**src/rtl/peg_l2_pkg.sv**
```systemverilog
// rtl/peg_l2_pkg.sv - shared FSM states, framing constants and CRC-32 byte step for the L2 MAC TX framer
package peg_l2_pkg;

    typedef enum logic [2:0] {
        ST_IDLE,
        ST_PRE,
        ST_SFD,
        ST_DATA,
        ST_PAD,
        ST_FCS,
        ST_IFG
    } tx_state_t;

    localparam logic [7:0]  PREAMBLE_BYTE = 8'h55;
    localparam logic [7:0]  SFD_BYTE      = 8'hD5;
    localparam logic [10:0] MIN_PAYLOAD   = 11'd60;
    // 0x04C11DB7 bit-reversed, for the LSB-first (reflected) shift
    localparam logic [31:0] CRC_POLY      = 32'hEDB88320;
    localparam logic [31:0] CRC_INIT      = 32'hFFFFFFFF;
    localparam int          FCS_LEN       = 4;
    localparam int          PRE_LEN       = 7;

    function automatic logic [31:0] crc32_byte(input logic [31:0] crc, input logic [7:0] data);
        logic [31:0] c;
        c = crc ^ {24'd0, data};
        for (int i = 0; i < 8; i++) begin
            c = c[0] ? ((c >> 1) ^ CRC_POLY) : (c >> 1);
        end
        return c;
    endfunction

endpackage

```
**src/rtl/peg_l2_crc32_gen.sv**
```systemverilog
// rtl/peg_l2_crc32_gen.sv - registered byte-wise reflected CRC-32 accumulator
module peg_l2_crc32_gen
    import peg_l2_pkg::*;
(
    input  logic        clk,
    input  logic        rst_n,
    input  logic        init,
    input  logic        byte_valid,
    input  logic [7:0]  byte_data,
    output logic [31:0] crc
);

    // init wins over a same-cycle byte so a new frame always starts clean
    always_ff @(posedge clk or negedge rst_n) begin
        if (!rst_n) begin
            crc <= CRC_INIT;
        end else if (init) begin
            crc <= CRC_INIT;
        end else if (byte_valid) begin
            crc <= crc32_byte(crc, byte_data);
        end
    end

endmodule

```
**src/rtl/peg_l2_mac_tx_framer.sv**
```systemverilog
// rtl/peg_l2_mac_tx_framer.sv - MAC TX framer: preamble/SFD, payload, optional pad (PEG_L2_MAC_TX_PAD_EN), FCS, IFG
module peg_l2_mac_tx_framer
    import peg_l2_pkg::*;
#(
    parameter int PKT_DATA_W = 8,
    parameter int IFG_BYTES  = 12
) (
    input  logic                  rmii_ref_clk,
    input  logic                  rst_n,
    input  logic                  pkt_in_valid,
    input  logic                  pkt_in_sop,
    input  logic                  pkt_in_eop,
    input  logic [PKT_DATA_W-1:0] pkt_in_data,
    output logic                  pkt_in_ready,
    output logic                  pkt_out_valid,
    output logic                  pkt_out_sop,
    output logic                  pkt_out_eop,
    output logic [PKT_DATA_W-1:0] pkt_out_data,
    input  logic                  pkt_out_ready,
    output logic [15:0]           frame_cnt
);

    // The IDLE cycle that sees the next sop is the last idle byte-time,
    // so IFG itself only needs IFG_BYTES-1 empty cycles.
    localparam logic [7:0] IFG_LAST = 8'((IFG_BYTES > 1) ? IFG_BYTES - 2 : 0);

    tx_state_t state, state_next;

    logic [2:0]  pre_cnt;
    logic [10:0] byte_cnt, cnt_next;
    logic [1:0]  fcs_idx;
    logic [7:0]  ifg_cnt;
    logic [31:0] crc, fcs;
    logic [7:0]  fcs_byte;
    logic        out_free;

    logic                  ld, ld_sop, ld_eop;
    logic [PKT_DATA_W-1:0] ld_data;
    logic                  ready_c, frame_start, crc_valid;
    logic                  pre_inc, cnt_inc, fcs_inc, ifg_clr, ifg_inc, frame_inc;

    assign out_free     = !pkt_out_valid || pkt_out_ready;
    assign cnt_next     = (byte_cnt == 11'h7FF) ? byte_cnt : byte_cnt + 11'd1;
    assign fcs          = ~crc;
    assign fcs_byte     = fcs[{fcs_idx, 3'b000} +: 8];
    assign pkt_in_ready = rst_n && ready_c;

    peg_l2_crc32_gen u_crc (
        .clk        (rmii_ref_clk),
        .rst_n      (rst_n),
        .init       (frame_start),
        .byte_valid (crc_valid),
        .byte_data  (ld_data),
        .crc        (crc)
    );

    // FSM state register
    always_ff @(posedge rmii_ref_clk or negedge rst_n) begin
        if (!rst_n) begin
            state <= ST_IDLE;
        end else begin
            state <= state_next;
        end
    end

    // next-state, input handshake and output-register load decisions
    always_comb begin
        state_next  = state;
        ready_c     = 1'b0;
        ld          = 1'b0;
        ld_sop      = 1'b0;
        ld_eop      = 1'b0;
        ld_data     = '0;
        frame_start = 1'b0;
        crc_valid   = 1'b0;
        pre_inc     = 1'b0;
        cnt_inc     = 1'b0;
        fcs_inc     = 1'b0;
        ifg_clr     = 1'b0;
        ifg_inc     = 1'b0;
        frame_inc   = 1'b0;
        case (state)
            ST_IDLE: begin
                ready_c = pkt_in_valid && !pkt_in_sop;
                if (pkt_in_valid && pkt_in_sop) begin
                    ld          = 1'b1;
                    ld_sop      = 1'b1;
                    ld_data     = PREAMBLE_BYTE;
                    frame_start = 1'b1;
                    state_next  = ST_PRE;
                end
            end
            ST_PRE: begin
                if (out_free) begin
                    ld      = 1'b1;
                    ld_data = PREAMBLE_BYTE;
                    pre_inc = 1'b1;
                    if (pre_cnt == 3'(PRE_LEN - 1)) begin
                        state_next = ST_SFD;
                    end
                end
            end
            ST_SFD: begin
                if (out_free) begin
                    ld         = 1'b1;
                    ld_data    = SFD_BYTE;
                    state_next = ST_DATA;
                end
            end
            ST_DATA: begin
                ready_c = out_free;
                if (pkt_in_valid && out_free) begin
                    ld        = 1'b1;
                    ld_data   = pkt_in_data;
                    crc_valid = 1'b1;
                    cnt_inc   = 1'b1;
                    // a later sop means the client started a new frame: close this one
                    if (pkt_in_eop || (pkt_in_sop && byte_cnt != 11'd0)) begin
`ifdef PEG_L2_MAC_TX_PAD_EN
                        state_next = (cnt_next < MIN_PAYLOAD) ? ST_PAD : ST_FCS;
`else
                        state_next = ST_FCS;
`endif
                    end
                end
            end
`ifdef PEG_L2_MAC_TX_PAD_EN
            ST_PAD: begin
                if (out_free) begin
                    ld        = 1'b1;
                    ld_data   = '0;
                    crc_valid = 1'b1;
                    cnt_inc   = 1'b1;
                    if (cnt_next >= MIN_PAYLOAD) begin
                        state_next = ST_FCS;
                    end
                end
            end
`endif
            ST_FCS: begin
                if (out_free) begin
                    ld      = 1'b1;
                    ld_data = fcs_byte;
                    fcs_inc = 1'b1;
                    if (fcs_idx == 2'(FCS_LEN - 1)) begin
                        ld_eop     = 1'b1;
                        ifg_clr    = 1'b1;
                        state_next = ST_IFG;
                    end
                end
            end
            ST_IFG: begin
                // gap is timed from the cycle the eop byte has left the register
                if (!pkt_out_valid) begin
                    ifg_inc = 1'b1;
                    if (ifg_cnt == IFG_LAST) begin
                        frame_inc  = 1'b1;
                        state_next = ST_IDLE;
                    end
                end
            end
            default: state_next = ST_IDLE;
        endcase
    end

    // output register, per-frame counters and the wrapping frame counter
    always_ff @(posedge rmii_ref_clk or negedge rst_n) begin
        if (!rst_n) begin
            pkt_out_valid <= 1'b0;
            pkt_out_sop   <= 1'b0;
            pkt_out_eop   <= 1'b0;
            pkt_out_data  <= '0;
            pre_cnt       <= '0;
            byte_cnt      <= '0;
            fcs_idx       <= '0;
            ifg_cnt       <= '0;
            frame_cnt     <= '0;
        end else begin
            if (ld) begin
                pkt_out_valid <= 1'b1;
                pkt_out_sop   <= ld_sop;
                pkt_out_eop   <= ld_eop;
                pkt_out_data  <= ld_data;
            end else if (pkt_out_ready) begin
                pkt_out_valid <= 1'b0;
                pkt_out_sop   <= 1'b0;
                pkt_out_eop   <= 1'b0;
            end
            if (frame_start) begin
                pre_cnt  <= 3'd1;
                byte_cnt <= '0;
                fcs_idx  <= '0;
            end else begin
                if (pre_inc) pre_cnt  <= pre_cnt + 3'd1;
                if (cnt_inc) byte_cnt <= cnt_next;
                if (fcs_inc) fcs_idx  <= fcs_idx + 2'd1;
            end
            if (ifg_clr) begin
                ifg_cnt <= '0;
            end else if (ifg_inc) begin
                ifg_cnt <= ifg_cnt + 8'd1;
            end
            if (frame_inc) begin
                frame_cnt <= frame_cnt + 16'd1;
            end
        end
    end

endmodule

```
**config.mk**
```make
export PLATFORM = asap7
export DESIGN_NAME = peg_l2_mac_tx_framer
export DESIGN_NICKNAME = d
export VERILOG_FILES = /design/src/rtl/peg_l2_pkg.sv /design/src/rtl/peg_l2_crc32_gen.sv /design/src/rtl/peg_l2_mac_tx_framer.sv
export SDC_FILE = /design/constraint.sdc
export NUM_CORES = 1
export LEC_CHECK = 0
export BUFFER_PORTS_ARGS = -buffer_cell BUFx2_ASAP7_75t_R
export CAP_MARGIN = 10
export CORE_ASPECT_RATIO = 1.2
export CORE_MARGIN = 1
export CORE_UTILIZATION = 30
export CORNER = TC
export DETAILED_ROUTE_END_ITERATION = 8
export HOLD_SLACK_MARGIN = 3.0
export PLACE_DENSITY = 0.51
export SLEW_MARGIN = 10
export SYNTH_ARGS = -nofsm -noshare
export SYNTH_HDL_FRONTEND = slang
export SYNTH_HIERARCHICAL = 1
export SYNTH_MINIMUM_KEEP_SIZE = 0
export SYNTH_SLANG_ARGS = --single-unit
export TNS_END_PERCENT = 10
```
**constraint.sdc**
```tcl
# times in ps, capacitances in fF
create_clock -name rmii_ref_clk -period 720 [get_ports rmii_ref_clk]
set_input_delay 144 -clock rmii_ref_clk [delete_from_list [all_inputs] [get_ports rmii_ref_clk]]
set_output_delay 144 -clock rmii_ref_clk [all_outputs]
set_load 10 [all_outputs]
```
==> results of run 1 <==
final cells by class:
class	count	area share
inverter	90	0.0449
clock inverter	5	0.00541
tie	86	0.0411
sequential	86	0.356
tap	132	0.0420
multi-input combinational	355	0.461
clock buffer	11	0.0142
timing repair buffer	44	0.0356
worst max-delay path, cell delays in order, from the launching register on:
cell and delay [ps]:
DFFASRHQNx1_ASAP7_75t_R 146, INVx2_ASAP7_75t_R 71, OAI21x1_ASAP7_75t_R 28, AO21x1_ASAP7_75t_R 25
AO221x1_ASAP7_75t_R 33, XNOR2x2_ASAP7_75t_R 56, XNOR2x1_ASAP7_75t_R 44, XNOR2x1_ASAP7_75t_R 37
XNOR2x1_ASAP7_75t_R 34, XNOR2x1_ASAP7_75t_R 27, AOI22x1_ASAP7_75t_R 16
stage by stage:
stage               instance area (um^2)  worst slack, ps  std cells
CTS                                 91.6              176        809
global placement                    89.8              156        793
floorplan                           85.2              191        645
detailed placement                  89.8              144        793
finish                              91.6              173        809
global route                        91.6              157        809
synth_stat cells (2+ instances only):
cell / count
OR3x1_ASAP7_75t_R: 16
AO32x1_ASAP7_75t_R: 7
NOR3x1_ASAP7_75t_R: 4
OR2x2_ASAP7_75t_R: 19
INVx3_ASAP7_75t_R: 2
XNOR2x2_ASAP7_75t_R: 69
OR4x1_ASAP7_75t_R: 11
OAI21x1_ASAP7_75t_R: 18
XOR2x2_ASAP7_75t_R: 6
XNOR2x1_ASAP7_75t_R: 17
BUFx2_ASAP7_75t_R: 15
NAND2x2_ASAP7_75t_R: 2
AO21x1_ASAP7_75t_R: 37
INVx1_ASAP7_75t_R: 84
OR5x1_ASAP7_75t_R: 10
INVx2_ASAP7_75t_R: 3
DFFASRHQNx1_ASAP7_75t_R: 86
OA21x2_ASAP7_75t_R: 6
NAND2x1_ASAP7_75t_R: 37
AND2x2_ASAP7_75t_R: 15
AND3x1_ASAP7_75t_R: 11
BUFx3_ASAP7_75t_R: 11
OA211x2_ASAP7_75t_R: 13
NOR2x1_ASAP7_75t_R: 13
AOI21x1_ASAP7_75t_R: 3
AND4x1_ASAP7_75t_R: 4
TIEHIx1_ASAP7_75t_R: 2
AO221x1_ASAP7_75t_R: 7
AOI22x1_ASAP7_75t_R: 18
AO21x2_ASAP7_75t_R: 3
routing by layer:
| layer | GRT usage | vias to the layer above | wire [um] |
|---|---|---|---|
| M7 | 0 | - | 0 |
| M6 | 0 | 0 | 0 |
| M5 | 0.0161 | 0 | 28 |
| M1 | - | 1954 | - |
| M2 | 0.142 | 3158 | 693 |
| M3 | 0.135 | 209 | 932 |
| M4 | 0.0113 | 25 | 87 |
worst max-delay path by stage:
| stage | slack [ps] | from | to | cells past startpoint |
|---|---|---|---|---|
| after floorplan | 191 | pkt_out_ready | u_crc/crc[24] | 13 |
| after global placement | 156 | pkt_in_valid | u_crc/crc[24] | 12 |
| after detailed placement | 144 | pkt_in_valid | u_crc/crc[24] | 12 |
| after CTS | 176 | fcs_idx[0] | u_crc/crc[19] | 10 |
| after global routing | 157 | fcs_idx[0] | u_crc/crc[19] | 10 |
| final | 173 | fcs_idx[0] | u_crc/crc[19] | 10 |
power breakdown:
group	total [mW]	internal [mW]	leakage (nW)	switching, mW
Clock	0.0926	0.0372	2.23	0.0554
Combinational	0.939	0.497	45.2	0.442
Sequential	0.244	0.184	14.6	0.0606
layout by cell type (no fill, tap or decap), types with 18 or more instances in the layout:
master                   count
NAND2x1_ASAP7_75t_R         37
OR2x2_ASAP7_75t_R           19
AOI22x1_ASAP7_75t_R         18
XNOR2x2_ASAP7_75t_R         69
DFFASRHQNx1_ASAP7_75t_R     86
TIEHIx1_ASAP7_75t_R         86
AO21x1_ASAP7_75t_R          37
INVx1_ASAP7_75t_R           84
BUFx2_ASAP7_75t_R           40
OAI21x1_ASAP7_75t_R         18
state kept, by name, indices dropped and copies added (netlist names):
signal / count
pkt_out_data: 8
pre_cnt: 3
state: 3
pkt_out_sop: 1
byte_cnt: 11
u_crc/crc: 32
fcs_idx: 2
ifg_cnt: 8
pkt_out_valid: 1
frame_cnt: 16
pkt_out_eop: 1
kinds of logic (layout without fill, tap and decap cells):
group,Yosys count,in the layout
xor gates and xnor gates,93,93
buffers and inverters,118,150
other,2,86
DFF,86,86
AOI/OAI and AO/OA,116,116
and+or+nand+nor,146,146
==> metrics.cfg, run 1 <==
[placement]
buffer_ports.inserted = 41
hpwl_um = 1270
place_congestion = 0.574

[sta]
setup_tns_final_ps = 0
post_route_clock_period_utilization = 0.759
clock.fmax_mhz = 1830
worst_pin_slew_ps = 241
worst_clock_skew_ps = 5.17
final_max_slew_viol_count = 0
rsz0062_at_grt = no
timing.final.setup_violations = 0
period_needed_ps = 547
tightest_slew_margin_relative_to_the_limit = 0.246
hold_violations = 0
final_hold_slack_ps = 56.7

[worst_setup_path]
critical_path_required_ps = 764
reg2reg_from = fcs_idx[0]
timing.reg2reg.setup_slack_ps = 173
crit_arrival_ps = 591
timing.setup.critical_path_class = reg -> reg
timing.critical_path.from_type = flop
critical_path_endpoint_category = flop
timing.reg2reg.worst_path_depth = 10
timing.critical_path.fanout_max = 22
r2r-end = u_crc/crc[19]

[global_routing]
via_count_of_the_first_global_routing_pass = 5006
grt_start_max_net_pins = 53
globalRoute.totalOverflow = 0
grt_pass1_wl_um = 2720
grt_use_total = 0.0629

[drt]
drt_drc_violations_left = 0
firstDrtPassIters = 3
detailedRoute.firstIterationViolations = 101
route.vias.total = 5346
avgViaCountPerCell = 6.61
wirelength_um = 1740
remaining_number_of_nets_flagged_by_the_antenna_check_after_routing = 0
avgRoutedWirePerCell_um = 2.15

[clocking]
cts_made_buffers = 9
post_cts.repair.setup_buffers = 0
clkSlewWorstSetupHoldPaths_ps = 30
cts_sinks = 86
cts.hold.buffers_added = 0
post_cts.resized_instances = 0
clk-insertion-delay-late_ps = 67
clock_tree_from_tritoncts = done
cts-root-to-sink-buffers = 2
htree_levels = 3
clock_tree.root_cell = BUFx4_ASAP7_75t_R

[pwr]
fin_total_pwr_mw = 1.28
vdd_drop_max_mv = 5.60
pwr_density_cell_nw_per_um2 = 13900
leakagePower_nw = 62.0

[final_layout]
fraction_of_layout_instances_using_a_drive_strength_above_1 = 0.301
area_of_the_multi_input_gates_um2 = 42.3
n_fill_cell = 1275
finalNetCount = 686
utilization_of_the_core_after_routing = 0.343
ff_latch_area_um2 = 32.6
antennaDiodeCount = 0
flow.area_growth_from_synthesis_pct = 12.4

[synthesis]
ys_seq_elements = 86
dominantRegCellSynth = DFFASRHQNx1_ASAP7_75t_R
syn_area_per_cell_um2 = 0.145
combinational_family_with_the_most_area_after_synthesis = XOR/XNOR gates
ys_seq_area_frac = 0.400
synth-compound-area-share = 0.163
yosysTopAreaCellShare = 0.400
synth_warnings = 33
post_synth_and_or_nand_nor_area_fraction = 0.170
synth_async_sr_flop_share = 1.00
synthesis.area_um2 = 81.5
post_synth_inst_count = 561
synthXorXnorAreaFrac = 0.186
yosysTopAreaCell = DFFASRHQNx1_ASAP7_75t_R
synth.distinct_cells = 42
synth.top_cells.by_area = DFFASRHQNx1_ASAP7_75t_R (40%), XNOR2x2_ASAP7_75t_R (14%), INVx1_ASAP7_75t_R (4.5%)
synth-adder-area-share = 0

[worst_hold_path]
worst_hold_path.endpoint = u_crc/crc[21]
min_delay_path_depth = 1
hold_path_startpoint = u_crc/crc[21]
hold_class = reg -> reg

[floorplanning]
start_util = 0.305
die_width_um = 17.0
floorplan.core_area_um2 = 268
dieArea_um2 = 342
floorplan.io_pins = 42
rows = 66
die_height_um = 20.1

[flow_run]
max_cap_violations = 0

[run_status]
outcome = complete, no violations

(Power assumes the default switching activity.)
==> run 2, diff against run 1 <==
--- a/config.mk
+++ b/config.mk
@@ -13,7 +13,7 @@
 export CORNER = TC
 export DETAILED_ROUTE_END_ITERATION = 8
 export HOLD_SLACK_MARGIN = 3.0
-export PLACE_DENSITY = 0.51
+export PLACE_DENSITY = 0.52
 export SLEW_MARGIN = 10
 export SYNTH_ARGS = -nofsm -noshare
 export SYNTH_HDL_FRONTEND = slang
==> constraint.sdc (replaced) <==
# times in ps, capacitances in fF
create_clock -name rmii_ref_clk -period 500 [get_ports rmii_ref_clk]
set_input_delay 100 -clock rmii_ref_clk [delete_from_list [all_inputs] [get_ports rmii_ref_clk]]
set_output_delay 100 -clock rmii_ref_clk [all_outputs]
set_load 10 [all_outputs]
==> metrics.cfg, run 2 (same netlist as run 1, synthesis figures left out) <==
[final_layout]
finalNetCount = 701  ; +2.2%
max_ffs_per_register = 32  ; unchanged
fraction_of_layout_instances_using_a_drive_strength_above_1 = 0.315  ; +0.0142
largestRegisters = u_crc/crc x32, frame_cnt x16, byte_cnt x11
top_register = u_crc/crc
final_cell_mix = DFFASRHQNx1_ASAP7_75t_R (86), TIEHIx1_ASAP7_75t_R (86), INVx1_ASAP7_75t_R (84)
utilization_of_the_core_after_routing = 0.347  ; +0.00463
antennaDiodeCount = 0  ; unchanged
flow.area_growth_from_synthesis_pct = 13.9
n_fill_cell = 1289  ; +1.1%

[sta]
clock.fmax_mhz = 2130  ; +17%
post_route_clock_period_utilization = 0.938  ; +0.178
hold_violations = 0  ; unchanged
period_needed_ps = 469  ; -78.0 ps
timing.final.setup_violations = 0  ; unchanged
worst_clock_skew_ps = 4.71  ; -0.452 ps
worst_pin_slew_ps = 193  ; -48.3 ps
setup_tns_final_ps = 0  ; unchanged
final_max_slew_viol_count = 0  ; unchanged
rsz0062_at_grt = no
tightest_slew_margin_relative_to_the_limit = 0.397  ; +0.151

[worst_setup_path]
crit_arrival_ps = 514  ; -77 ps
timing.setup.critical_path_class = reg -> reg
path_common_cell = XNOR2x1_ASAP7_75t_R
critical_path.cell_chain = BUFx3 > INVx2 > OAI21x1 > AO21x1 > AO221x1 > XNOR2x1 > XNOR2x2 > XNOR2x1 > XNOR2x1 > XNOR2x1 > AOI22x1
critical_path_required_ps = 545  ; -219 ps
timing.critical_path.from_type = flop
critical_path_buf_inv_count = 2  ; +1
critical_path_endpoint_category = flop
timing.critical_path.slowest_stage_cell = DFFASRHQNx1_ASAP7_75t_R
critPathMaxStageDelay_ps = 63  ; -83 ps
timing.critical_path.fanout_max = 27  ; +23%
cp_top_family = XOR/XNOR gates

[floorplanning]
die_width_um = 17.0  ; unchanged
die_height_um = 20.1  ; unchanged
rows = 66  ; unchanged
start_util = 0.305  ; unchanged
floorplan.io_pins = 42  ; unchanged
dieArea_um2 = 342  ; unchanged
floorplan.core_area_um2 = 268  ; unchanged

[pwr]
power_frac_comb = 0.753  ; +0.017
seq_power_share = 0.180  ; -0.012
pwr_density_cell_nw_per_um2 = 20000  ; +43%
total_switching_power_mw = 0.799  ; +43%
vdd_drop_max_mv = 7.51  ; +34%
p_int_mw = 1.06  ; +47%
clkPwrFrac = 0.067  ; -0.006
leakagePower_nw = 64.0  ; +3.2%
sw_frac_of_total = 0.431  ; -0.00688

[clocking]
cts-root-to-sink-buffers = 2  ; unchanged
clock_tree.root_cell = BUFx4_ASAP7_75t_R
cts.hold.buffers_added = 0  ; unchanged
cts_made_buffers = 9  ; unchanged
cts_sinks = 86  ; unchanged
clock_tree_from_tritoncts = done
post_cts.resized_instances = 0  ; unchanged
htree_levels = 3  ; unchanged
post_cts.repair.setup_buffers = 0  ; unchanged
clkSlewWorstSetupHoldPaths_ps = 26  ; -4 ps
clk-insertion-delay-late_ps = 66  ; about the same

[drt]
drt_drc_violations_left = 0  ; unchanged
remaining_number_of_nets_flagged_by_the_antenna_check_after_routing = 0  ; unchanged
dr_wl_m4_um = 104  ; +20%
detailedRoute.firstIterationViolations = 120  ; +19%
wl_m2_um = 675  ; -2.6%
firstDrtPassIters = 4  ; +1
route.vias.total = 5432  ; +1.6%
wirelength_um = 1710  ; -1.7%
dr_wl_m3_um = 894  ; -4.1%
avgRoutedWirePerCell_um = 2.08  ; -3.4%
avgViaCountPerCell = 6.60  ; -0.12%

[worst_hold_path]
hold_class = reg -> reg

[placement]
buffer_ports.inserted = 41  ; unchanged
place_congestion = 0.561  ; -2.3%
hpwl_um = 1260  ; -0.68%

[global_routing]
grt_pass1_wl_um = 2670  ; -2.0%
via_count_of_the_first_global_routing_pass = 4926  ; -1.6%
globalRoute.totalOverflow = 0  ; unchanged
grt_use_total = 0.0616  ; -0.00133
grt_start_max_net_pins = 87  ; +64%

[run_status]
outcome = complete, no violations

[flow_run]
max_cap_violations = 0  ; unchanged

run 2: cell count changes in the layout (fill, tap and decap cells not counted):
cell | previous run | this run
BUFx8_ASAP7_75t_R | 1 | 3
BUFx6f_ASAP7_75t_R | 0 | 1
INVx6_ASAP7_75t_R | 4 | 1
BUFx3_ASAP7_75t_R | 4 | 18
INVx3_ASAP7_75t_R | 4 | 5
BUFx10_ASAP7_75t_R | 1 | 0
run 2: worst paths after layout:
kind / start / slack [ps] / to / cells after the start
setup / recovery: fcs_idx[0] / 31 / u_crc/crc[22] / 11
hold / removal: u_crc/crc[21] / 56 / u_crc/crc[21] / 1
setup reg to reg: fcs_idx[0] / 31 / u_crc/crc[22] / 11
hold reg to reg: u_crc/crc[21] / 56 / u_crc/crc[21] / 1
max in group asynchronous: rst_n / 332 / u_crc/crc[20] / 2
min in group asynchronous: rst_n / 60 / frame_cnt[14] / 2
run 2: layer usage:
metal | part of all wire | vias up | GRT usage
M7 | 0 | - | 0
M4 | 0.061 | 31 | 0.0136
M5 | 0.022 | 0 | 0.0143
M3 | 0.52 | 234 | 0.127
M1 | - | 1984 | -
M6 | 0 | 0 | 0
M2 | 0.39 | 3183 | 0.144
run 2: power groups by stage:
| stage | combinational (mW) | clock (mW) | sequential [mW] |
|---|---|---|---|
| after floorplan | 1.27 | 0 | 0.323 |
| after detailed placement | 1.40 | 0 | 0.339 |
| after global routing | 1.45 | 0.134 | 0.338 |
| after CTS | 1.40 | 0.127 | 0.333 |
| final | 1.40 | 0.125 | 0.333 |
| after global placement | 1.40 | 0 | 0.339 |
run 2: cell type report:
type / count / area [um^2] / share of cell area
inverters: 90 / 4.11 / 0.0443
flip-flops and latches: 86 / 32.6 / 0.351
repair buffers: 59 / 4.64 / 0.0499
multi-input cells: 355 / 42.3 / 0.455
well taps: 132 / 3.85 / 0.0414
clock inverters: 3 / 0.219 / 0.00235
clock buffers: 12 / 1.44 / 0.0155
tie cells: 86 / 3.76 / 0.0405
run 2: per-stage QoR:
stage	setup slack, ps	hold slack [ps]	instance area [um^2]	cells	power (mW)
3_3_place_gp	8.10	57.2	91.2	808	1.74
3_5_place_dp	3.60	57.3	91.2	808	1.74
5_1_grt	14.2	58.0	92.9	823	1.93
6_report	31.2	56.3	92.9	823	1.86
2_1_floorplan	15.0	55.2	85.2	645	1.59
4_1_cts	31.3	56.7	92.9	823	1.86
run 2: worst register-to-register path, stage by stage (launching register included):
cell                     delay (ps)
DFFASRHQNx1_ASAP7_75t_R          63
BUFx3_ASAP7_75t_R                48
INVx2_ASAP7_75t_R                56
OAI21x1_ASAP7_75t_R              25
AO21x1_ASAP7_75t_R               23
AO221x1_ASAP7_75t_R              32
XNOR2x1_ASAP7_75t_R              36
XNOR2x2_ASAP7_75t_R              53
XNOR2x1_ASAP7_75t_R              36
XNOR2x1_ASAP7_75t_R              35
XNOR2x1_ASAP7_75t_R              28
AOI22x1_ASAP7_75t_R              15
==> run 3, diff against run 2 <==
--- a/config.mk
+++ b/config.mk
@@ -17,7 +17,5 @@
 export SLEW_MARGIN = 10
 export SYNTH_ARGS = -nofsm -noshare
 export SYNTH_HDL_FRONTEND = slang
-export SYNTH_HIERARCHICAL = 1
-export SYNTH_MINIMUM_KEEP_SIZE = 0
 export SYNTH_SLANG_ARGS = --single-unit
 export TNS_END_PERCENT = 10
==> metrics.cfg, run 3 <==
[worst_setup_path]
reg2reg_from = state[2]
timing.setup.critical_path_class = reg -> reg
critical_path_endpoint_category = flop
timing.reg2reg.worst_path_depth = 9  ; -2
worst_setup_path_startpoint = state[2]
crit_arrival_ps = 532  ; +18 ps
critical_path_required_ps = 548  ; +2 ps
timing.critical_path.fanout_max = 10  ; -63%
timing.critical_path.from_type = flop

[floorplanning]
floorplan.core_area_um2 = 268  ; unchanged
die_height_um = 20.1  ; about the same
floorplan.io_pins = 42  ; unchanged
start_util = 0.305  ; about the same
die_width_um = 17.0  ; about the same
dieArea_um2 = 342  ; about the same
rows = 66  ; unchanged

[worst_hold_path]
min_delay_path_depth = 1  ; unchanged
hold_class = reg -> reg
hold_path_startpoint = pkt_out_data[2]

[final_layout]
largestRegisters = u_crc.crc x32, frame_cnt x16, byte_cnt x11
finalNetCount = 706  ; +0.71%
n_fill_cell = 1268  ; -1.6%
antennaDiodeCount = 0  ; unchanged
final_cell_mix = DFFASRHQNx1_ASAP7_75t_R (86), TIEHIx1_ASAP7_75t_R (86), INVx1_ASAP7_75t_R (67), XNOR2x2_ASAP7_75t_R (67), BUFx2_ASAP7_75t_R (40)
flow.area_growth_from_synthesis_pct = 16.0
fraction_of_layout_instances_using_a_drive_strength_above_1 = 0.341  ; +0.0260
max_ffs_per_register = 32  ; unchanged
top_register = u_crc.crc
post_layout_nonfiller_instances = 829  ; +0.73%

[global_routing]
grt_pass1_wl_um = 2770  ; +3.9%
grt_start_max_net_pins = 87  ; unchanged
via_count_of_the_first_global_routing_pass = 5199  ; +5.5%
grt_use_total = 0.0634  ; +0.00182
globalRoute.totalOverflow = 0  ; unchanged

[synthesis]
synthesis.area_um2 = 81.5  ; about the same
ys_seq_elements = 86  ; unchanged
post_synth_inst_count = 553  ; -1.4%
yosysTopAreaCell = DFFASRHQNx1_ASAP7_75t_R
ys_seq_area_frac = 0.400  ; about the same
dominantRegCellSynth = DFFASRHQNx1_ASAP7_75t_R
syn_area_per_cell_um2 = 0.147  ; +1.4%
most_instantiated_cells_after_synthesis = DFFASRHQNx1_ASAP7_75t_R (86), INVx1_ASAP7_75t_R (67), XNOR2x2_ASAP7_75t_R (67)
synth.distinct_cells = 32  ; -24%
synth_async_sr_flop_share = 1.00  ; unchanged
yosysTopAreaCellShare = 0.400  ; about the same
synth.top_cells.by_area = DFFASRHQNx1_ASAP7_75t_R (40%), XNOR2x2_ASAP7_75t_R (13%), AOI22x1_ASAP7_75t_R (5.2%)
synth_warnings = 1  ; -97%
yosysMostFrequentCell = DFFASRHQNx1_ASAP7_75t_R

[pwr]
clkPwrFrac = 0.076  ; +0.009
leakagePower_nw = 67.4  ; +5.3%
sw_frac_of_total = 0.429  ; -0.00122
power_frac_comb = 0.727  ; -0.026
vdd_drop_max_mv = 4.34  ; -42%
seq_power_share = 0.196  ; +0.016
pwr_density_cell_nw_per_um2 = 18500  ; -7.2%
fin_total_pwr_mw = 1.75  ; -5.5%
p_int_mw = 1.00  ; -5.3%
total_switching_power_mw = 0.753  ; -5.8%

[clocking]
htree_levels = 3  ; unchanged
cts_sinks = 86  ; unchanged
cts_made_buffers = 9  ; unchanged
clock_tree.root_cell = BUFx4_ASAP7_75t_R
clkSlewWorstSetupHoldPaths_ps = 29  ; +3 ps
cts-root-to-sink-buffers = 2  ; unchanged
post_cts.resized_instances = 0  ; unchanged
post_cts.repair.setup_buffers = 0  ; unchanged
clock_tree_from_tritoncts = done
clk-insertion-delay-late_ps = 68  ; +2 ps
cts.hold.buffers_added = 0  ; unchanged

[flow_run]
max_cap_violations = 0  ; unchanged

[drt]
wirelength_um = 1750  ; +2.3%
drt_drc_violations_left = 0  ; unchanged
firstDrtPassIters = 4  ; unchanged
remaining_number_of_nets_flagged_by_the_antenna_check_after_routing = 0  ; unchanged
detailedRoute.firstIterationViolations = 112  ; -6.7%
avgRoutedWirePerCell_um = 2.11  ; +1.5%
route.vias.total = 5544  ; +2.1%
avgViaCountPerCell = 6.69  ; +1.3%

[sta]
timing.final.setup_violations = 0  ; unchanged
final_critical_path_setup_slack_ps = 15.6  ; -15.6 ps
final_max_slew_viol_count = 0  ; unchanged
clock.fmax_mhz = 2060  ; -3.2%
worst_clock_skew_ps = 5.41  ; +0.700 ps
post_route_clock_period_utilization = 0.969  ; +0.0312
period_needed_ps = 484  ; +15.6 ps
hold_violations = 0  ; unchanged
tightest_slew_margin_relative_to_the_limit = 0.450  ; +0.0529
rsz0062_at_grt = no
worst_pin_slew_ps = 176  ; -16.9 ps

[placement]
detailedPlace.worstSlack_ps = -2.94  ; -6.55 ps
place_congestion = 0.567  ; +1.1%
hpwl_um = 1300  ; +3.0%
dp_cells = 813  ; +0.62%
buffer_ports.inserted = 41  ; unchanged

[run_status]
outcome = complete, no violations

## run 3: layer usage
layer | track usage | wire length, um | up-vias
M3 | 0.140 | 958 | 247
M2 | 0.139 | 648 | 3172
M1 | - | - | 2094
M7 | 0 | 0 | -
M6 | 0 | 0 | 0
M5 | 0.0154 | 31 | 0
M4 | 0.0116 | 112 | 31
## run 3: final timing paths
path | slack, ps | end
worst min register to register | 55 | pkt_out_data[2]
worst min-delay path | 55 | pkt_out_data[2]
min in group asynchronous | 62 | ifg_cnt[1]
worst max register to register | 16 | u_crc.crc[19]
worst max-delay path | 16 | u_crc.crc[19]
max in group asynchronous | 342 | u_crc.crc[14]
## run 3: cells by family (layout without fill, tap and decap cells)
group	Yosys count	in the layout	synth area share
AND/OR/NAND/NOR	163	163	0.186
buffers and inverters	90	149	0.0564
flip-flops	86	86	0.400
XOR/XNOR	75	75	0.148
other	1	86	0.000537
AO/OA/AOI/OAI	138	138	0.209
## run 3: power by group through the flow
stage / Clock [mW] / Combinational (mW) / Sequential (mW)
floorplan: 0 / 1.13 / 0.335
global placement: 0 / 1.27 / 0.350
detailed placement: 0 / 1.28 / 0.351
CTS: 0.135 / 1.28 / 0.345
global route: 0.142 / 1.33 / 0.350
finish: 0.133 / 1.28 / 0.344
## run 3: critical path: stages (launching register included)
cell                     delay (ps)
DFFASRHQNx1_ASAP7_75t_R          94
BUFx3_ASAP7_75t_R                40
OR4x1_ASAP7_75t_R                67
OR3x1_ASAP7_75t_R                56
AO21x1_ASAP7_75t_R               39
OA211x2_ASAP7_75t_R              45
OA211x2_ASAP7_75t_R              33
OR4x1_ASAP7_75t_R                48
XNOR2x1_ASAP7_75t_R              26
AOI22x1_ASAP7_75t_R              15
## run 3: final cells by class
cell class,count,area (um^2),share of cell area
Multi-Input combinational cell,376,44.3,0.468
Clock inverter,5,0.481,0.00509
Sequential cell,86,32.6,0.345
Tap cell,132,3.85,0.0407
Clock buffer,11,1.33,0.0140
Inverter,68,2.99,0.0316
Tie cell,86,3.76,0.0398
Timing Repair Buffer,65,5.28,0.0558
## run 3: metrics by stage
step | utilization | setup TNS (ps) | instance area [um^2] | hold slack [ps]
global placement | 0.347 | -6.66 | 92.7 | 56.8
finish | 0.353 | 0 | 94.5 | 54.6
detailed placement | 0.347 | -8.24 | 92.7 | 56.7
CTS | 0.353 | 0 | 94.5 | 55.4
global route | 0.353 | 0 | 94.5 | 56.8
floorplan | - | 0 | 85.2 | 54.7
